This design was run with modified .lib files in place of the original ASAP7 PDK's. Gate delays, capacitances and power were changed (see the excerpt below), so these are not the results of the original ASAP7. The PDK's .lef, .gds and wire RC files are unchanged.

`src/rtl/cmd_line_assembler_pkg.sv`:
```
// Shared definitions for the command-line assembler and the shop that consumes its words:
// word geometry, ASCII control codes, FSM state encodings and the byte-class bundle.
package cmd_line_assembler_pkg;

    localparam int I_A_NUM_ASCII_CHARS = 7;
    localparam int I_A_NUM_BITS        = I_A_NUM_ASCII_CHARS * 8;

    localparam logic [7:0] ASCII_BS    = 8'h08;
    localparam logic [7:0] ASCII_LF    = 8'h0A;
    localparam logic [7:0] ASCII_CR    = 8'h0D;
    localparam logic [7:0] ASCII_SPACE = 8'h20;
    localparam logic [7:0] ASCII_TILDE = 8'h7E;
    localparam logic [7:0] ASCII_DEL   = 8'h7F;

    typedef enum logic [1:0] {
        ST_COLLECT = 2'd0,
        ST_EMIT    = 2'd1,
        ST_HOLDOFF = 2'd2,
        ST_DISCARD = 2'd3
    } state_e;

    typedef struct packed {
        logic printable;
        logic terminator;
        logic backspace;
    } byte_class_t;

endpackage

```
`src/rtl/cmd_line_assembler_ascii_classify.sv`:
```
// Purely combinational byte classifier: each received byte is printable, a line
// terminator, a backspace, or none of these (and then ignored by the assembler).
module ascii_classify
    import cmd_line_assembler_pkg::*;
(
    input  logic [7:0] byte_i,
    output logic       printable_o,
    output logic       terminator_o,
    output logic       backspace_o
);

    assign printable_o  = (byte_i >= ASCII_SPACE) && (byte_i <= ASCII_TILDE);
    assign terminator_o = (byte_i == ASCII_CR) || (byte_i == ASCII_LF);
    assign backspace_o  = (byte_i == ASCII_BS) || (byte_i == ASCII_DEL);

endmodule

```
`src/rtl/cmd_line_assembler.sv`:
```
// Collects terminal keystrokes into a right-justified ASCII command word and strobes
// it to the shop, with line editing, overflow discard and a post-word holdoff.
module cmd_line_assembler #(
    parameter int I_A_NUM_ASCII_CHARS = cmd_line_assembler_pkg::I_A_NUM_ASCII_CHARS,
    parameter int I_A_NUM_BITS        = I_A_NUM_ASCII_CHARS * 8,
    parameter int HOLDOFF_CYCLES      = 2
) (
    input  logic                    i_clk,
    input  logic                    i_reset,
    input  logic                    i_rx_valid,
    input  logic [7:0]              i_rx_data,
    output logic                    o_rx_ready,
    output logic [I_A_NUM_BITS-1:0] o_a,
    output logic                    o_rdy,
    output logic                    o_err_overflow,
    output logic [2:0]              o_len
);

    import cmd_line_assembler_pkg::*;

    localparam logic [2:0] MAX_LEN   = 3'(I_A_NUM_ASCII_CHARS);
    localparam int         CNT_W     = (HOLDOFF_CYCLES > 1) ? $clog2(HOLDOFF_CYCLES) : 1;
    localparam int         HOLD_LOAD = (HOLDOFF_CYCLES > 0) ? HOLDOFF_CYCLES - 1 : 0;

    state_e                  state_q, state_d;
    logic [I_A_NUM_BITS-1:0] line_q,  line_d;
    logic [I_A_NUM_BITS-1:0] a_q,     a_d;
    logic [2:0]              len_q,   len_d;
    logic [CNT_W-1:0]        hold_q,  hold_d;
    logic                    err_q,   err_d;

    byte_class_t cls;
    logic        rx_accept;

    ascii_classify u_classify (
        .byte_i       (i_rx_data),
        .printable_o  (cls.printable),
        .terminator_o (cls.terminator),
        .backspace_o  (cls.backspace)
    );

    // Gating with i_reset keeps the handshake closed for the whole reset cycle.
    assign o_rx_ready     = !i_reset && ((state_q == ST_COLLECT) || (state_q == ST_DISCARD));
    assign rx_accept      = i_rx_valid && o_rx_ready;
    assign o_rdy          = (state_q == ST_EMIT);
    assign o_err_overflow = err_q;
    assign o_a            = a_q;
    assign o_len          = len_q;

    always_comb begin
        // NOTE: every next-state signal gets a default before the case so no path leaves it unassigned (no latches).
        state_d = state_q;
        line_d  = line_q;
        a_d     = a_q;
        len_d   = len_q;
        hold_d  = hold_q;
        err_d   = 1'b0;

        unique case (state_q)
            ST_COLLECT: begin
                if (rx_accept) begin
                    if (cls.printable) begin
                        if (len_q < MAX_LEN) begin
                            line_d = {line_q[I_A_NUM_BITS-9:0], i_rx_data};
                            len_d  = len_q + 3'd1;
                        end else begin
                            line_d  = '0;
                            len_d   = '0;
                            err_d   = 1'b1;
                            state_d = ST_DISCARD;
                        end
                    end else if (cls.backspace) begin
                        if (len_q != '0) begin
                            line_d = line_q >> 8;
                            len_d  = len_q - 3'd1;
                        end
                    end else if (cls.terminator && (len_q != '0)) begin
                        // Empty-line terminators are dropped, so CR LF yields a single word.
                        a_d     = line_q;
                        line_d  = '0;
                        len_d   = '0;
                        state_d = ST_EMIT;
                    end
                end
            end

            ST_EMIT: begin
                if (HOLDOFF_CYCLES == 0) begin
                    state_d = ST_COLLECT;
                end else begin
                    hold_d  = CNT_W'(HOLD_LOAD);
                    state_d = ST_HOLDOFF;
                end
            end

            ST_HOLDOFF: begin
                if (hold_q == '0) begin
                    state_d = ST_COLLECT;
                end else begin
                    hold_d = hold_q - 1'b1;
                end
            end

            ST_DISCARD: begin
                if (rx_accept && cls.terminator) begin
                    state_d = ST_COLLECT;
                end
            end

            default: state_d = ST_COLLECT;
        endcase
    end

    always_ff @(posedge i_clk) begin
        // NOTE: state registers use non-blocking assignments so all of them update together at the edge.
        if (i_reset) begin
            state_q <= ST_COLLECT;
            line_q  <= '0;
            a_q     <= '0;
            len_q   <= '0;
            hold_q  <= '0;
            err_q   <= 1'b0;
        end else begin
            state_q <= state_d;
            line_q  <= line_d;
            a_q     <= a_d;
            len_q   <= len_d;
            hold_q  <= hold_d;
            err_q   <= err_d;
        end
    end

endmodule

```
`config.mk`:
```
export PLATFORM = asap7
export DESIGN_NAME = cmd_line_assembler
export DESIGN_NICKNAME = d
export VERILOG_FILES = /design/src/rtl/cmd_line_assembler_pkg.sv /design/src/rtl/cmd_line_assembler_ascii_classify.sv /design/src/rtl/cmd_line_assembler.sv
export SDC_FILE = /design/constraint.sdc
export NUM_CORES = 1
export LEC_CHECK = 0
export BUFFER_PORTS_ARGS = -buffer_cell BUFx2_ASAP7_75t_R
export CAP_MARGIN = 20
export CORE_MARGIN = 1
export CORE_UTILIZATION = 30
export CORNER = TC
export CTS_BUF_LIST = BUFx8_ASAP7_75t_R
export DETAILED_ROUTE_END_ITERATION = 10
export HOLD_SLACK_MARGIN = 10.0
export PLACE_DENSITY = 0.46
export SETUP_SLACK_MARGIN = 5.0
export SKIP_LAST_GASP = 1
export SYNTH_ARGS = -nofsm -noshare
export SYNTH_HDL_FRONTEND = slang
export SYNTH_SLANG_ARGS = --single-unit
export TC_NLDM_LIB_FILES = /design/modified/asap7sc7p5t_AO_RVT_TT_nldm_211120.lib /design/modified/asap7sc7p5t_INVBUF_RVT_TT_nldm_220122.lib /design/modified/asap7sc7p5t_OA_RVT_TT_nldm_211120.lib /design/modified/asap7sc7p5t_SIMPLE_RVT_TT_nldm_211120.lib /design/modified/asap7sc7p5t_SEQ_RVT_TT_nldm_220123.lib
```
`constraint.sdc`:
```
# times in ps, capacitances in fF
create_clock -name i_clk -period 240 [get_ports i_clk]
set_clock_uncertainty 10 [all_clocks]
set_input_delay 48 -clock i_clk [delete_from_list [all_inputs] [get_ports i_clk]]
set_output_delay 48 -clock i_clk [all_outputs]
set_load 1 [all_outputs]
```
`asap7_excerpts/config.mk`:
```
# From asap7/config.mk (excerpt)
# A value set with ?= is a default, which the design's own settings replace.
export DONT_USE_CELLS          = *x1p*_ASAP7* *xp*_ASAP7*
export DONT_USE_CELLS          += SDF* ICG*
export PLACE_DENSITY ?= 0.60
export MIN_ROUTING_LAYER       ?= M2
export MIN_CLK_ROUTING_LAYER   ?= M4
export MAX_ROUTING_LAYER       ?= M7
```
`asap7_excerpts/tech.lef`:
```
# From asap7/lef/asap7_tech_1x_201209.lef (excerpt)
LAYER M1
  TYPE ROUTING ;
  DIRECTION VERTICAL ;
  PITCH 0.036 ;
  WIDTH 0.018 ;
END M1
LAYER M2
  TYPE ROUTING ;
  DIRECTION HORIZONTAL ;
  WIDTH 0.018 ;
  PITCH 0.045 0.036 ;
END M2
LAYER M3
  TYPE ROUTING ;
  DIRECTION VERTICAL ;
  PITCH 0.036 ;
  WIDTH 0.018 ;
END M3
LAYER M4
  TYPE ROUTING ;
  DIRECTION HORIZONTAL ;
  PITCH 0.048 ;
  WIDTH 0.024 ;
END M4
LAYER M5
  TYPE ROUTING ;
  DIRECTION VERTICAL ;
  PITCH 0.048 ;
  WIDTH 0.024 ;
END M5
LAYER M6
  TYPE ROUTING ;
  DIRECTION HORIZONTAL ;
  PITCH 0.064 ;
  WIDTH 0.032 ;
END M6
LAYER M7
  TYPE ROUTING ;
  DIRECTION VERTICAL ;
  PITCH 0.064 ;
  WIDTH 0.032 ;
  TYPE ROUTING ;
  DIRECTION VERTICAL ;
END M7
# From asap7/lef/asap7sc7p5t_28_R_1x_220121a.lef (excerpt)
SITE asap7sc7p5t
  CLASS CORE ;
  SIZE 0.054 BY 0.270 ;
END asap7sc7p5t
```
`asap7_excerpts/setRC.tcl`:
```
# From asap7/setRC.tcl (excerpt)
# kohm/um and fF/um, for estimates until the routed wires are extracted.
set_layer_rc -layer M2 -resistance 4.62311E-02 -capacitance 1.84542E-01
set_layer_rc -layer M3 -resistance 3.63251E-02 -capacitance 1.53955E-01
set_layer_rc -layer M4 -resistance 2.03083E-02 -capacitance 1.89434E-01
set_layer_rc -layer M5 -resistance 1.93005E-02 -capacitance 1.71593E-01
set_layer_rc -layer M6 -resistance 1.18619E-02 -capacitance 1.76146E-01
set_layer_rc -layer M7 -resistance 1.25311E-02 -capacitance 1.47030E-01
set_wire_rc -signal -resistance 3.23151E-02 -capacitance 1.73323E-01
set_wire_rc -clock -resistance 5.13971E-02 -capacitance 1.44549E-01
```
`asap7_excerpts/modified/cells.lib`:
```
/* Modified .lib (not the original ASAP7 values) */
/* An excerpt, not the whole library; the values are the modified ones that the flow read. It holds,
   for a selection of cell families, the type with the most instances after synthesis of the first
   run. Some cells of the worst setup path after layout of the first run are included. Delay tables
   are given for some arcs of that path, cut to the rows and columns near its slews and loads. Where
   several tables fit an arc's edges, the slowest sets its delay; tables that set no delay on this
   path are left out. The other tables are samples, cut to their first index points. Units and
   nominal conditions, the same in each file, are given once. Other cells, attributes and tables are
   omitted. */
/* /design/modified/asap7sc7p5t_AO_RVT_TT_nldm_211120.lib (modified) */
library (asap7sc7p5t_AO_RVT_TT_nldm_211120) {
  delay_model : table_lookup;
  capacitive_load_unit (1,ff);
  leakage_power_unit : "1pW";
  time_unit : "1ps";
  voltage_unit : "1V";
  input_threshold_pct_fall : 50;
  input_threshold_pct_rise : 50;
  nom_voltage : 0.7;
  output_threshold_pct_fall : 50;
  output_threshold_pct_rise : 50;
  slew_lower_threshold_pct_fall : 10;
  slew_lower_threshold_pct_rise : 10;
  slew_upper_threshold_pct_fall : 90;
  slew_upper_threshold_pct_rise : 90;
  lu_table_template (delay_template_7x7_x1) {
    variable_1 : input_net_transition;
    variable_2 : total_output_net_capacitance;
  }
  cell (AO21x1_ASAP7_75t_R) {
    area : 0.08748;
    pin (Y) {
      direction : output;
      function : "(A1 * A2) + (B)";
      timing () {
        related_pin : "B";
        timing_sense : positive_unate;
        timing_type : combinational;
        when : "(!A1 * A2)";
        cell_fall (delay_template_7x7_x1) {
          index_1 ("5, 10");
          index_2 ("2.88, 5.76");
          values ( \
            "17.768, 23.6679", \
            "18.5278, 24.4312" \
          );
        }
      }
    }
    pin (A1) {
      direction : input;
      capacitance : 0.733953;
    }
    pin (A2) {
      direction : input;
      capacitance : 0.752426;
    }
    pin (B) {
      direction : input;
      capacitance : 0.753373;
    }
  }
  cell (AOI21x1_ASAP7_75t_R) {
    area : 0.11664;
    leakage_power () {
      value : 64.7491;
    }
    pin (Y) {
      direction : output;
      function : "(!A1 * !B) + (!A2 * !B)";
    }
    pin (A1) {
      direction : input;
      capacitance : 1.46853;
    }
    pin (A2) {
      direction : input;
      capacitance : 1.27154;
    }
    pin (B) {
      direction : input;
      capacitance : 1.49737;
    }
  }
}
/* /design/modified/asap7sc7p5t_INVBUF_RVT_TT_nldm_220122.lib (modified) */
library (asap7sc7p5t_INVBUF_RVT_TT_nldm_211120) {
  lu_table_template (delay_template_7x7_x1) {
    variable_1 : input_net_transition;
    variable_2 : total_output_net_capacitance;
  }
  cell (BUFx2_ASAP7_75t_R) {
    area : 0.0729;
    leakage_power () {
      value : 109.141;
    }
    pin (Y) {
      direction : output;
      function : "A";
    }
    pin (A) {
      direction : input;
      capacitance : 0.705248;
    }
  }
  cell (BUFx3_ASAP7_75t_R) {
    area : 0.08748;
    pin (Y) {
      direction : output;
      function : "A";
      timing () {
        related_pin : "A";
        timing_sense : positive_unate;
        timing_type : combinational;
        cell_rise (delay_template_7x7_x1) {
          index_1 ("10, 20, 40");
          index_2 ("5.76, 11.52");
          values ( \
            "19.6891, 26.2335", \
            "22.3776, 28.8518", \
            "26.8335, 33.3892" \
          );
        }
      }
    }
    pin (A) {
      direction : input;
      capacitance : 0.831059;
    }
  }
  cell (INVx1_ASAP7_75t_R) {
    area : 0.04374;
    leakage_power () {
      value : 30.1837;
    }
    pin (Y) {
      direction : output;
      function : "!A";
      timing () {
        related_pin : "A";
        timing_sense : negative_unate;
        timing_type : combinational;
        cell_rise (delay_template_7x7_x1) {
          index_1 ("5, 10, 20");
          index_2 ("0.72, 1.44");
          values ( \
            "4.76593, 6.79046", \
            "6.00256, 8.01497", \
            "7.99931, 10.5353" \
          );
        }
      }
    }
    pin (A) {
      direction : input;
      capacitance : 0.657124;
    }
  }
}
/* /design/modified/asap7sc7p5t_OA_RVT_TT_nldm_211120.lib (modified) */
library (asap7sc7p5t_OA_RVT_TT_nldm_211120) {
  lu_table_template (delay_template_7x7_x1) {
    variable_1 : input_net_transition;
    variable_2 : total_output_net_capacitance;
  }
  power_lut_template (power_template_7x7_x1) {
    variable_1 : input_transition_time;
    variable_2 : total_output_net_capacitance;
  }
  cell (OA211x2_ASAP7_75t_R) {
    area : 0.11664;
    leakage_power () {
      value : 77.6385;
    }
    pin (Y) {
      direction : output;
      function : "(A1 * B * C) + (A2 * B * C)";
      timing () {
        related_pin : "B";
        timing_sense : positive_unate;
        timing_type : combinational;
        when : "(A1 * A2 * C)";
        cell_fall (delay_template_7x7_x1) {
          index_1 ("5, 10");
          index_2 ("1.44, 2.88, 5.76");
          values ( \
            "20.3522, 22.6775, 26.4058", \
            "21.3645, 23.7093, 27.4156" \
          );
        }
      }
      internal_power () {
        related_pin : "C";
        when : "(!A1 * A2 * B)";
        rise_power (power_template_7x7_x1) {
          index_1 ("5, 10, 20");
          index_2 ("1.44, 2.88");
          values ( \
            "0.156908, 0.162062", \
            "0.155264, 0.160534", \
            "0.154094, 0.15896" \
          );
        }
      }
    }
    pin (A1) {
      direction : input;
      capacitance : 0.624758;
    }
    pin (A2) {
      direction : input;
      capacitance : 0.661642;
    }
    pin (B) {
      direction : input;
      capacitance : 0.504079;
    }
    pin (C) {
      direction : input;
      capacitance : 0.517701;
    }
  }
}
/* /design/modified/asap7sc7p5t_SIMPLE_RVT_TT_nldm_211120.lib (modified) */
library (asap7sc7p5t_SIMPLE_RVT_TT_nldm_211120) {
  lu_table_template (delay_template_7x7_x1) {
    variable_1 : input_net_transition;
    variable_2 : total_output_net_capacitance;
  }
  power_lut_template (power_template_7x7_x1) {
    variable_1 : input_transition_time;
    variable_2 : total_output_net_capacitance;
  }
  cell (AND3x1_ASAP7_75t_R) {
    area : 0.08748;
    leakage_power () {
      value : 43.3268;
    }
    pin (Y) {
      direction : output;
      function : "(A * B * C)";
      timing () {
        related_pin : "B";
        timing_sense : positive_unate;
        timing_type : combinational;
        cell_fall (delay_template_7x7_x1) {
          index_1 ("20, 40, 80");
          index_2 ("0.72, 1.44, 2.88");
          values ( \
            "14.226, 16.1557, 19.6801", \
            "17.904, 19.9047, 23.5086", \
            "22.9137, 25.0254, 28.7045" \
          );
        }
      }
    }
    pin (A) {
      direction : input;
      capacitance : 0.666423;
    }
    pin (B) {
      direction : input;
      capacitance : 0.624907;
    }
    pin (C) {
      direction : input;
      capacitance : 0.624088;
    }
  }
  cell (MAJx2_ASAP7_75t_R) {
    area : 0.13122;
    leakage_power () {
      value : 92.4213;
    }
    pin (Y) {
      direction : output;
      function : "(A * B) + (A * C) + (B * C)";
      timing () {
        related_pin : "A";
        timing_sense : positive_unate;
        timing_type : combinational;
        cell_rise (delay_template_7x7_x1) {
          index_1 ("5, 10");
          index_2 ("1.44, 2.88");
          values ( \
            "18.5355, 21.8246", \
            "19.7973, 23.0798" \
          );
        }
      }
    }
    pin (A) {
      direction : input;
      capacitance : 0.723118;
    }
    pin (B) {
      direction : input;
      capacitance : 1.36453;
    }
    pin (C) {
      direction : input;
      capacitance : 1.1604;
    }
  }
  cell (NAND2x1_ASAP7_75t_R) {
    area : 0.08748;
    leakage_power () {
      value : 39.2313;
    }
    pin (Y) {
      direction : output;
      function : "(!A) + (!B)";
      timing () {
        related_pin : "B";
        timing_sense : negative_unate;
        timing_type : combinational;
        cell_fall (delay_template_7x7_x1) {
          index_1 ("20, 40");
          index_2 ("0.72, 1.44");
          values ( \
            "6.3338, 8.12746", \
            "8.00029, 10.4775" \
          );
        }
      }
      internal_power () {
        related_pin : "B";
        rise_power (power_template_7x7_x1) {
          index_1 ("5, 10");
          index_2 ("0.72, 1.44, 2.88");
          values ( \
            "0.172567, 0.179431, 0.184991", \
            "0.165778, 0.171156, 0.177377" \
          );
        }
      }
    }
    pin (A) {
      direction : input;
      capacitance : 1.11891;
    }
    pin (B) {
      direction : input;
      capacitance : 1.11907;
    }
  }
  cell (NOR2x1_ASAP7_75t_R) {
    area : 0.08748;
    leakage_power () {
      value : 34.4664;
    }
    pin (Y) {
      direction : output;
      function : "(!A * !B)";
      timing () {
        related_pin : "B";
        timing_sense : negative_unate;
        timing_type : combinational;
        cell_rise (delay_template_7x7_x1) {
          index_1 ("10, 20, 40");
          index_2 ("2.88, 5.76");
          values ( \
            "13.7793, 22.2059", \
            "16.2172, 24.6725", \
            "20.8955, 29.5855" \
          );
        }
      }
    }
    pin (A) {
      direction : input;
      capacitance : 1.24169;
    }
    pin (B) {
      direction : input;
      capacitance : 1.2613;
    }
  }
  cell (OR2x2_ASAP7_75t_R) {
    area : 0.08748;
    pin (Y) {
      direction : output;
      function : "(A) + (B)";
      timing () {
        related_pin : "B";
        timing_sense : positive_unate;
        timing_type : combinational;
        cell_fall (delay_template_7x7_x1) {
          index_1 ("5, 10, 20, 40");
          index_2 ("1.44, 2.88");
          values ( \
            "18.4196, 21.2059", \
            "19.5199, 22.2932", \
            "22.1306, 24.9043", \
            "26.9455, 29.7609" \
          );
        }
      }
    }
    pin (A) {
      direction : input;
      capacitance : 0.60806;
    }
    pin (B) {
      direction : input;
      capacitance : 0.624917;
    }
  }
  cell (OR3x1_ASAP7_75t_R) {
    area : 0.08748;
    leakage_power () {
      value : 70.1384;
    }
    pin (Y) {
      direction : output;
      function : "(A) + (B) + (C)";
    }
    pin (A) {
      direction : input;
      capacitance : 0.709811;
    }
    pin (B) {
      direction : input;
      capacitance : 0.663674;
    }
    pin (C) {
      direction : input;
      capacitance : 0.664018;
    }
  }
}
/* /design/modified/asap7sc7p5t_SEQ_RVT_TT_nldm_220123.lib (modified) */
library (asap7sc7p5t_SEQ_RVT_TT_nldm_220123) {
  lu_table_template (delay_template_7x7) {
    variable_1 : input_net_transition;
    variable_2 : total_output_net_capacitance;
  }
  power_lut_template (passive_power_template_7x1) {
    variable_1 : input_transition_time;
  }
  cell (DFFHQNx1_ASAP7_75t_R) {
    area : 0.2916;
    leakage_power () {
      value : 117.166;
    }
    pin (QN) {
      direction : output;
      function : "IQN";
    }
    pin (CLK) {
      direction : input;
      capacitance : 0.612409;
      internal_power () {
        when : "(!D * !QN)";
        fall_power (passive_power_template_7x1) {
          index_1 ("5, 10");
          values ( \
            "0.56236, 0.558997" \
          );
        }
      }
    }
    pin (D) {
      direction : input;
      capacitance : 0.72088;
    }
    ff (IQN,IQNN) {
      clocked_on : "CLK";
      next_state : "!D";
    }
  }
  cell (DFFHQNx2_ASAP7_75t_R) {
    area : 0.30618;
    pin (QN) {
      direction : output;
      function : "IQN";
      timing () {
        related_pin : "CLK";
        timing_sense : non_unate;
        timing_type : rising_edge;
        cell_fall (delay_template_7x7) {
          index_1 ("5, 10, 20, 40");
          index_2 ("5.76, 11.52");
          values ( \
            "48.5005, 57.6977", \
            "49.6725, 58.8708", \
            "51.8881, 61.087", \
            "55.6821, 64.8829" \
          );
        }
      }
    }
    pin (CLK) {
      direction : input;
      capacitance : 0.612568;
    }
    pin (D) {
      direction : input;
      capacitance : 0.721147;
    }
    ff (IQN,IQNN) {
      clocked_on : "CLK";
      next_state : "!D";
    }
  }
}
```
The following results are with the modified .lib, not the original.
# The excerpt's cells in the synthesized netlist of the first run
[synth_cells_by_type]
columns = ["lib_cell", "count", "total_area_um2"]
rows = [
  ["DFFHQNx1", 119, 34.700],
  ["OA211x2", 101, 11.781],
  ["NAND2x1", 101, 8.835],
  ["INVx1", 85, 3.718],
  ["BUFx2", 36, 2.624],
  ["OR3x1", 32, 2.799],
  ["BUFx3", 13, 1.137],
  ["AOI21x1", 11, 1.283],
  ["AND3x1", 10, 0.875],
  ["NOR2x1", 7, 0.612],
  ["AO21x1", 5, 0.437],
  ["OR2x2", 4, 0.350],
  ["MAJx2", 1, 0.131],
  ["other types (17)", 71, 10.002],
  ["total", 596, 79.286],
]

# Cell delays on the worst setup path of the routed design of the first run
# Extracted parasitics: loads include the wires, and delays are computed at the effective capacitance, not at the whole load.
[layout_path_start]
path_type = "register to register"
launch_clock_arrival_ps = 55.5
[layout_path_arcs]
columns = ["lib_cell", "pins", "edges", "wire_delay_in_ps", "input_slew_ps", "load_fF", "arc_delay_ps", "t_out_ps"]
rows = [
  ["DFFHQNx2", "CLK->QN", "rise->fall", 0.0, 14.5, 6.72, 51.9, 107.4],
  ["AND3x1", "B->Y", "fall->fall", 0.6, 30.3, 1.69, 18.6, 126.7],
  ["OR2x2", "B->Y", "fall->fall", 0.2, 11.2, 0.83, 18.6, 145.5],
  ["AO21x1", "B->Y", "fall->fall", 0.1, 7.3, 3.88, 20.0, 165.5],
  ["NOR2x1", "B->Y", "fall->rise", 0.3, 19.5, 3.37, 17.2, 183.0],
  ["BUFx3", "A->Y", "rise->rise", 0.6, 28.0, 9.05, 25.9, 209.6],
  ["BUFx6f", "A->Y", "rise->rise", 4.1, 30.5, 12.09, 23.6, 237.2],
  ["NAND2x1", "B->Y", "rise->fall", 2.1, 20.7, 0.63, 6.2, 245.5],
  ["OA211x2", "B->Y", "fall->fall", 0.1, 6.8, 0.76, 19.6, 265.2],
]
[layout_capture]
arrival_ps = 265.2
t_required_ps = 280.4
path_slack_ps = 15.2

The following results are with the modified .lib, not the original.
==> run_results.csv, run 1 <==
group,metric,value,unit
status,status,"finished clean",
finish,final_common_cell,"DFFHQNx1",
critical_path,worstPathRequired,280,ps
critical_path,end_kind,"flip-flop",
clock_tree,path_clk_slew,15,ps
grt,grt_use_total,6.31,%
detailed_routing,wl_per_cell,2.09,µm
power_and_ir_drop,power_frac_seq,52.3,%
logic_synthesis,yosysTopAreaCellShare,43.8,%
power_and_ir_drop,vdd_drop_max,0.00441,V
logic_synthesis,seq_area_frac_synth,43.8,%
clock_tree,numCtsBuffers,17,
timing,tightest_slew,64.9,ps
grt,grt_pass1_vias,5257,
critical_path,path_max_fanout,14,
floorplan,die_w,18.3,µm
clock_tree,cts.sinks,119,
finish,drive_gt1_share,38.6,%
timing,slew_violations,0,
place,dp_hpwl,1280,µm
logic_synthesis,ys_top_cells_by_area,"DFFHQNx1, OA211x2, NAND2x1",
finish,areaGrowthSynthToFinish,19.1,%
power_and_ir_drop,intPower,0.817,mW
power_and_ir_drop,p_leak,56.2,nW
logic_synthesis,synthArstFlopShare,0,%
timing,finalSetupViolCount,0,
power_and_ir_drop,powerDensity,12600,nW/µm²
power_and_ir_drop,sw_frac_of_total,31.4,%
timing,hold_violations,0,
timing,fin_crit_sh,93.7,%
detailed_routing,first_pass_iters,4,
floorplan,dieArea,333,µm²
place,gp_congestion,0.533,
flow_run,maxCapViolations,0,
place,placed_cells,790,
clock_tree,cts_tree,"done",
critical_path,cp.arrival,265,ps
detailed_routing,viasPerCell,6.75,
detailed_routing,drt_iter0_markers,191,
timing,period_minus_slack,225,ps
clock_tree,clkLatencyLatePin,56,ps
logic_synthesis,ys_ff_latch,119,
logic_synthesis,synth_cells,596,
floorplan,ioPinCount,73,
logic_synthesis,synth_cell_types,30,
clock_tree,cts.path.max_buffers,2,
place,dpl_cell_area,90.4,µm²
logic_synthesis,syn_area,79.3,µm²
logic_synthesis,avgSynthCellArea,0.133,µm²
power_and_ir_drop,pwr-share-clk,39.5,%
place,port_buffers,72,
floorplan,start_util,30.7,%
finish,final_core_util,36.6,%
timing,rsz0062_at_grt,"false",
floorplan,core_area,258,µm²
timing,slew_headroom,79.7,%
power_and_ir_drop,combPwrFrac,8.2,%
logic_synthesis,synth_nets,607,
grt,grt_pass1_wl,2720,µm
critical_path,worstPathCellList,"AND3x1, OR2x2, AO21x1, NOR2x1, BUFx3, BUFx6f, NAND2x1, OA211x2",
critical_path,crit_slowest_cell,"DFFHQNx2",
detailed_routing,route.detailed.drc,0,
grt,grt_max_degree,45,
timing,fmax,4450,MHz
min_path,min_path_type,"in2reg",
detailed_routing,final_antenna_net_count,0,
floorplan,rows,59,
power_and_ir_drop,p_total,1.19,mW
clock_tree,cts-htree-levels,4,
detailed_routing,drt_wl_total,1720,µm
timing,fin_setup_tns,0,ps
detailed_routing,num_vias,5548,
critical_path,slowest_delay,52,ps
clock_tree,cts_root_buf,"BUFx8",
finish,fin_nets,702,
clock_tree,cts_hold_buf,0,
grt,grt_remaining_overflow,0,
critical_path,startpoint_type,"flip-flop",
logic_synthesis,synth_top_flop_cell,"DFFHQNx1",
finish,finalNonFillerCells,822,
power_and_ir_drop,p_sw,0.374,mW
floorplan,die_h,18.3,µm
finish,postLayoutCellArea,94.4,µm²
logic_synthesis,ys_warn_count,1,
logic_synthesis,synth_area_leader_cell,"DFFHQNx1",
finish,n_antenna_cell,0,
finish,final_cell_mix,"DFFHQNx1, NAND2x1, OA211x2, INVx1, BUFx2",
critical_path,path_class,"reg2reg",
-- worst max-delay path: cells and delay by family, from the launching register on --
| family | cells | cell delay (ps) |
|---|---|---|
| buffers and inverters | 2 | 49 |
| and+or+nand+nor | 4 | 61 |
| AOI/OAI and AO/OA | 2 | 40 |
| DFF | 1 | 52 |
-- area by class of cell --
cell class | instances | area [µm²]
inverters | 85 | 3.73
fillers | 1252 | 164
multi-input cells | 341 | 36.8
clock buffers | 17 | 2.97
flip-flops and latches | 119 | 34.7
clock inverters | 15 | 1.04
well taps | 118 | 3.44
repair buffers | 127 | 11.7
-- metal layers --
layer | vias to the layer above | share of wire [%] | wire, µm | global-route usage [%]
M1 | 2247 | - | - | -
M2 | 3050 | 44 | 750 | 14.2
M3 | 199 | 49 | 833 | 12.6
M4 | 52 | 5.2 | 89 | 2.29
M5 | 0 | 2.4 | 42 | 1.69
M6 | 0 | 0 | 0 | 0
M7 | - | 0 | 0 | 0
-- cells in the mapped netlist (2+ instances only) --
master,n
AND2x2,3
AND3x1,10
AND4x1,2
AND5x1,2
AO21x1,5
AO221x1,7
AOI21x1,11
BUFx2,36
BUFx3,13
BUFx6f,2
DFFHQNx1,119
INVx1,85
NAND2x1,101
NOR2x1,7
OA211x2,101
OA21x2,2
OAI21x1,2
OAI22x1,41
OR2x2,4
OR3x1,32
OR4x1,2
-- per-stage QoR --
stage	worst slack (ps)	hold slack, ps
floorplan	4.87	37.8
global placement	-17.3	37.2
detailed placement	-21.9	37.2
CTS	12.1	15.0
global route	7.53	14.0
finish	15.2	16.2
-- power groups by stage --
stage / sequential [mW] / clock (mW) / combinational [mW]
after floorplan: 0.635 / 0 / 0.0768
after global placement: 0.641 / 0 / 0.0965
after detailed placement: 0.641 / 0 / 0.0974
after CTS: 0.624 / 0.478 / 0.0976
after global routing: 0.624 / 0.500 / 0.102
final: 0.623 / 0.471 / 0.0972
-- cell families after synthesis --
logic type,share of synthesized area (%)
compound gates,27.4
simple gates,18.9
buf+inv,9.80
flops,43.8
fa+ha+maj,0.166
-- timing repair --
action                                  CTS  global route
endpoints found under the setup margin    0            15
setup buffers                             0             0
resized for setup                         0             1
-- state kept, by name (all words and copies together) (netlist names) --
register        count
line_q             56
hold_q              1
o_len               3
state_q             2
o_a                56
o_err_overflow      1
-- worst paths after layout --
path / start / endpoint / slack (ps) / cells past startpoint
min reg2reg: o_a[26] / o_a[26] / 37 / 2
max reg2reg: o_len[1] / o_a[42] / 15 / 8
min: i_rx_data[6] / line_q[6] / 16 / 3
max: o_len[1] / o_a[42] / 15 / 8
Note: power is estimated with default switching activity, not from simulation.
==> run 2, diff against run 1 <==
--- a/config.mk
+++ b/config.mk
@@ -7,13 +7,15 @@
 export LEC_CHECK = 0
 export BUFFER_PORTS_ARGS = -buffer_cell BUFx2_ASAP7_75t_R
 export CAP_MARGIN = 20
+export CELL_PAD_IN_SITES_DETAIL_PLACEMENT = 2
+export CELL_PAD_IN_SITES_GLOBAL_PLACEMENT = 2
 export CORE_MARGIN = 1
 export CORE_UTILIZATION = 30
 export CORNER = TC
 export CTS_BUF_LIST = BUFx8_ASAP7_75t_R
 export DETAILED_ROUTE_END_ITERATION = 10
 export HOLD_SLACK_MARGIN = 10.0
-export PLACE_DENSITY = 0.46
+export PLACE_DENSITY = 0.65
 export SETUP_SLACK_MARGIN = 5.0
 export SKIP_LAST_GASP = 1
 export SYNTH_ARGS = -nofsm -noshare
The following results are with the modified .lib, not the original.
==> run 2 against run 1 <==
Net effect: count of clock-buffer cells in the layout stayed put; via count is 1.5% higher; hold slack lost 1.3 ps; first-iteration DRC count decreased by 20%; flip-flop and latch count did not move; critical path type unchanged; setup slack worse by 4.8 ps; critical endpoint is now line_q[49]; non-clock buffer count is 1 lower; wire length is 9.3% higher; register-to-register slack worse by 5 ps.
==> run_results.csv, run 2 (same netlist as run 1, synthesis figures left out) <==
group,metric,value,unit
clock_tree,path_clk_slew,16,ps
finish,final_core_util,36.6,%
power_and_ir_drop,p_sw,0.397,mW
detailed_routing,drt_iter0_markers,152,
place,dp_hpwl,1390,µm
clock_tree,numCtsBuffers,17,
power_and_ir_drop,powerDensity,12900,nW/µm²
critical_path,end_kind,"flip-flop",
grt,grt_pass1_wl,2960,µm
critical_path,startpoint_type,"flip-flop",
timing,fin_crit_sh,95.7,%
detailed_routing,drt_wl_total,1880,µm
detailed_routing,m3_length,968,µm
floorplan,rows,59,
timing,fmax,4360,MHz
flow_run,maxCapViolations,0,
power_and_ir_drop,pwr-share-clk,40.8,%
timing,slew_violations,0,
finish,drive_gt1_share,39.1,%
timing,fin_setup_tns,0,ps
power_and_ir_drop,intPower,0.820,mW
detailed_routing,viasPerCell,6.86,
timing,finalSetupViolCount,0,
finish,fin_nets,701,
min_path,min_path_type,"in2reg",
detailed_routing,first_pass_iters,4,
grt,grt_pass1_vias,5710,
grt,grt_use_total,6.87,%
critical_path,worstPathRequired,276,ps
critical_path,path_class,"reg2reg",
grt,grt_max_degree,65,
clock_tree,cts.path.max_buffers,2,
detailed_routing,final_antenna_net_count,0,
critical_path,cp.arrival,265,ps
detailed_routing,top_layer,"M5",
floorplan,core_area,258,µm²
detailed_routing,wl_m4,95,µm
finish,final_cell_mix,"DFFHQNx1, NAND2x1, OA211x2, INVx1, BUFx2",
power_and_ir_drop,p_total,1.22,mW
floorplan,dieArea,333,µm²
finish,n_antenna_cell,0,
floorplan,start_util,30.7,%
detailed_routing,route.detailed.drc,0,
clock_tree,cts-htree-levels,4,
power_and_ir_drop,power_frac_seq,51.1,%
timing,slew_headroom,68.5,%
timing,hold_violations,0,
place,gp_congestion,0.553,
place,port_buffers,72,
finish,postLayoutCellArea,94.5,µm²
timing,tightest_slew,101,ps
power_and_ir_drop,vdd_drop_max,0.00421,V
floorplan,die_h,18.3,µm
finish,areaGrowthSynthToFinish,19.2,%
detailed_routing,num_vias,5630,
power_and_ir_drop,combPwrFrac,8.0,%
clock_tree,clkLatencyLatePin,57,ps
clock_tree,cts.sinks,119,
power_and_ir_drop,sw_frac_of_total,32.6,%
clock_tree,cts_root_buf,"BUFx8",
status,status,"finished clean",
power_and_ir_drop,p_leak,55.9,nW
floorplan,die_w,18.3,µm
clock_tree,cts_tree,"done",
critical_path,path_max_fanout,35,
timing,rsz0062_at_grt,"true",
grt,grt_remaining_overflow,0,
detailed_routing,drt-m2-wl,763,µm
detailed_routing,wl_per_cell,2.28,µm
floorplan,ioPinCount,73,
timing,period_minus_slack,230,ps
finish,final_common_cell,"DFFHQNx1",
place,dpl_cell_area,89.9,µm²
==> run 2: cell types whose count changed in the layout (fill, tap and decap cells not counted) <==
cell | before | now
INVx2 | 3 | 4
BUFx3 | 30 | 37
INVx5 | 1 | 3
BUFx10 | 3 | 2
INVx6 | 0 | 1
BUFx6f | 22 | 14
AO21x1 | 5 | 4
INVx3 | 4 | 2
CKINVDCx5p33 | 0 | 1
BUFx24 | 0 | 1
AO21x2 | 0 | 1
INVx1 | 88 | 85
==> run 2: final timing paths <==
path	from	to	slack [ps]	cells past startpoint
worst min-delay path	i_rx_data[6]	line_q[6]	15	3
worst min register to register	o_a[43]	o_a[43]	37	2
worst max-delay path	o_len[2]	line_q[49]	10	7
worst max register to register	o_len[2]	line_q[49]	10	7
==> run 2: timing repair <==
action / CTS / global route
gates resized for setup: 0 / 2
hold buffers: 0 / 0
setup buffers: 0 / 2
endpoints found under the setup margin: 0 / 15
==> run 2: worst max-delay path: stages (launching register included) <==
cell and delay, ps:
DFFHQNx2 48, AND3x1 18, OR2x2 18, AO21x2 20, AO31x2 22, BUFx24 28, OR3x1 31, AOI21x1 8
==> run 2: layout make-up <==
cell class | count | area (µm²)
Multi-Input combinational cell | 341 | 36.8
Inverter | 85 | 3.73
Tap cell | 118 | 3.44
Sequential cell | 119 | 34.7
Clock inverter | 15 | 1.46
Fill cell | 1485 | 164
Timing Repair Buffer | 126 | 11.4
Clock buffer | 17 | 2.97
==> run 2: per-layer routing <==
layer	track usage (%)	up-vias
M4	2.29	55
M3	14.5	196
M7	0	-
M6	0	0
M1	-	2245
M5	1.89	0
M2	14.6	3134
==> run 2: power by group through the flow <==
stage / clock, mW / sequential, mW / combinational [mW]
5_1_grt: 0.526 / 0.623 / 0.102
3_3_place_gp: 0 / 0.641 / 0.0944
3_5_place_dp: 0 / 0.641 / 0.0969
6_report: 0.497 / 0.622 / 0.0975
2_1_floorplan: 0 / 0.635 / 0.0768
4_1_cts: 0.505 / 0.623 / 0.0973
==> run 2: per-stage QoR <==
stage | hold slack [ps] | instances | setup WS (ps)
floorplan | 37.8 | 596 | 4.87
global placement | 37.2 | 787 | -22.4
detailed placement | 37.3 | 787 | -25.4
CTS | 14.7 | 819 | 10.6
global route | 14.1 | 821 | 2.65
finish | 15.0 | 821 | 10.4
==> run 3, diff against run 2 <==
--- a/config.mk
+++ b/config.mk
@@ -12,9 +12,7 @@
 export CORE_MARGIN = 1
 export CORE_UTILIZATION = 30
 export CORNER = TC
-export CTS_BUF_LIST = BUFx8_ASAP7_75t_R
 export DETAILED_ROUTE_END_ITERATION = 10
-export HOLD_SLACK_MARGIN = 10.0
 export PLACE_DENSITY = 0.65
 export SETUP_SLACK_MARGIN = 5.0
 export SKIP_LAST_GASP = 1
==> constraint.sdc (replaced) <==
# times in ps, capacitances in fF
create_clock -name i_clk -period 240 [get_ports i_clk]
set_clock_uncertainty 10 [all_clocks]
set_input_delay 36 -clock i_clk [delete_from_list [all_inputs] [get_ports i_clk]]
set_output_delay 36 -clock i_clk [all_outputs]
set_load 1 [all_outputs]
The following results are with the modified .lib, not the original.
==> run 3 against run 2 <==
Net effect: non-clock buffer count rose by 4; flip-flop and latch count did not move; sequential power barely moved; final cell count rose by 0.37%; critical endpoint unchanged; largest cell class unchanged.
==> run_results.csv, run 3 (same netlist as run 1, synthesis figures left out) <==
group,metric,value,unit
finish,areaGrowthSynthToFinish,19.2,%
critical_path,worstPathRequired,294,ps
critical_path,timing.rr.end,"line_q[49]",
detailed_routing,drt_wl_total,1830,µm
timing,fin_setup_tns,0,ps
critical_path,reg2reg_slack,11,ps
place,port_buffers,72,
critical_path,cp.arrival,283,ps
floorplan,die_w,18.3,µm
power_and_ir_drop,vdd_drop_max,0.00479,V
timing,hold_violations,0,
critical_path,path_max_fanout,26,
floorplan,rows,59,
clock_tree,path_clk_slew,14,ps
floorplan,start_util,30.7,%
power_and_ir_drop,p_sw,0.393,mW
detailed_routing,route.detailed.drc,0,
place,dpl_cell_area,89.1,µm²
grt,grt_pass1_wl,2880,µm
grt,grt_pass1_vias,5625,
place,preCtsSetupSlack,-16.0,ps
timing,slew_violations,0,
timing,hold_ws,8.86,ps
finish,final_common_cell,"DFFHQNx1",
timing,fin_crit_sh,95.4,%
place,dp_hpwl,1360,µm
floorplan,ioPinCount,73,
critical_path,worstPathCellList,"BUFx3, INVx1, AND3x1, OR3x1, BUFx10, OR3x1, AOI21x1",
timing,rsz0062_at_grt,"true",
grt,grt_remaining_overflow,0,
finish,finalNonFillerCells,824,
timing,slew_headroom,79.3,%
critical_path,crit_top_cell,"OR3x1",
finish,fillers,1492,
critical_path,end_kind,"flip-flop",
floorplan,dieArea,333,µm²
power_and_ir_drop,p_leak,55.6,nW
finish,drive_gt1_share,39.0,%
timing,finalSetupViolCount,0,
critical_path,startpoint_type,"flip-flop",
timing,fin_ws,11.1,ps
detailed_routing,drt_iter0_markers,159,
timing,fmax,4370,MHz
critical_path,r2r-start,"o_len[2]",
critical_path,critPathTopFamily,"simple AND/OR/NAND/NOR gates",
min_path,min_path_type,"in2reg",
power_and_ir_drop,powerDensity,13200,nW/µm²
floorplan,die_h,18.3,µm
critical_path,path_class,"reg2reg",
detailed_routing,wl_per_cell,2.22,µm
power_and_ir_drop,p_total,1.25,mW
flow_run,maxCapViolations,0,
critical_path,slowest_delay,40,ps
detailed_routing,num_vias,5540,
status,status,"finished clean",
clock_tree,cts.path.max_buffers,2,
clock_tree,numCtsBuffers,17,
critical_path,crit_slowest_cell,"DFFHQNx1",
grt,grt_use_total,6.64,%
floorplan,core_area,258,µm²
critical_path,reg2regPathDepth,7,
clock_tree,cts_root_buf,"BUFx4",
detailed_routing,viasPerCell,6.72,
min_path,min-delay-start,"i_reset",
clock_tree,clkLatencyLatePin,78,ps
power_and_ir_drop,combPwrFrac,7.9,%
clock_tree,cts-htree-levels,4,
clock_tree,cts.sinks,119,
critical_path,cp.buffers_inverters,3,
finish,final_cell_mix,"DFFHQNx1, NAND2x1, OA211x2, INVx1, BUFx2",
detailed_routing,first_pass_iters,3,
timing,period_minus_slack,229,ps
clock_tree,cts_tree,"done",
grt,grt_max_degree,36,
place,placed_cells,779,
place,gp_congestion,0.541,
min_path,whs_path_depth,4,
finish,final_core_util,36.6,%
power_and_ir_drop,pwr-share-clk,42.1,%
finish,n_antenna_cell,0,
power_and_ir_drop,power_frac_seq,50.0,%
finish,postLayoutCellArea,94.5,µm²
power_and_ir_drop,sw_frac_of_total,31.5,%
detailed_routing,final_antenna_net_count,0,
power_and_ir_drop,intPower,0.854,mW
finish,fin_nets,705,
timing,tightest_slew,66.2,ps
min_path,min_to,"line_q[48]",
## run 3: worst reg2reg max path: cells and delay by family, from the launching register on
family / cells / stage delay (ps)
flip-flops: 1 / 40
buffers and inverters: 3 / 63
AO/OA/AOI/OAI: 1 / 8
AND/OR/NAND/NOR: 3 / 97
## run 3: cell type report
type / count / area (µm²) / area share [%]
repair buffers: 130 / 11.5 / 12.1
flip-flops and latches: 119 / 34.7 / 36.7
multi-input cells: 341 / 36.8 / 38.9
clock buffers: 17 / 3.37 / 3.56
clock inverters: 14 / 1.01 / 1.06
inverters: 85 / 3.73 / 3.95
well taps: 118 / 3.44 / 3.64
## run 3: timing repair
| action | 4_1_cts | 5_1_grt |
|---|---|---|
| endpoints found under the hold margin | 18 | 0 |
| gates resized for setup | 0 | 0 |
| endpoints found under the setup margin | 0 | 2 |
| setup buffers | 0 | 4 |
| hold buffers | 10 | 0 |
## run 3: worst max path at each step
stage	from	endpoint	slack, ps	cells after the start
global placement	i_rx_data[6]	line_q[48]	-14	8
CTS	state_q[0]	o_rx_ready	6	4
detailed placement	i_rx_data[6]	state_q[0]	-16	8
finish	o_len[2]	line_q[49]	11	7
floorplan	state_q[0]	line_q[7]	9	8
global route	state_q[0]	o_a[42]	2	8
## run 3: per-layer routing
layer	wire [µm]	global-route usage [%]	up-vias
M1	-	-	2252
M5	39	1.67	0
M7	0	0	-
M6	0	0	0
M2	780	14.6	3060
M3	934	13.9	178
M4	77	2.04	50
## run 3: power by group through the flow
stage	Clock, mW	Combinational (mW)	Sequential, mW
after floorplan	0	0.0766	0.635
after global placement	0	0.0939	0.640
after detailed placement	0	0.0955	0.640
after CTS	0.533	0.0981	0.624
after global routing	0.553	0.104	0.624
final	0.525	0.0985	0.624
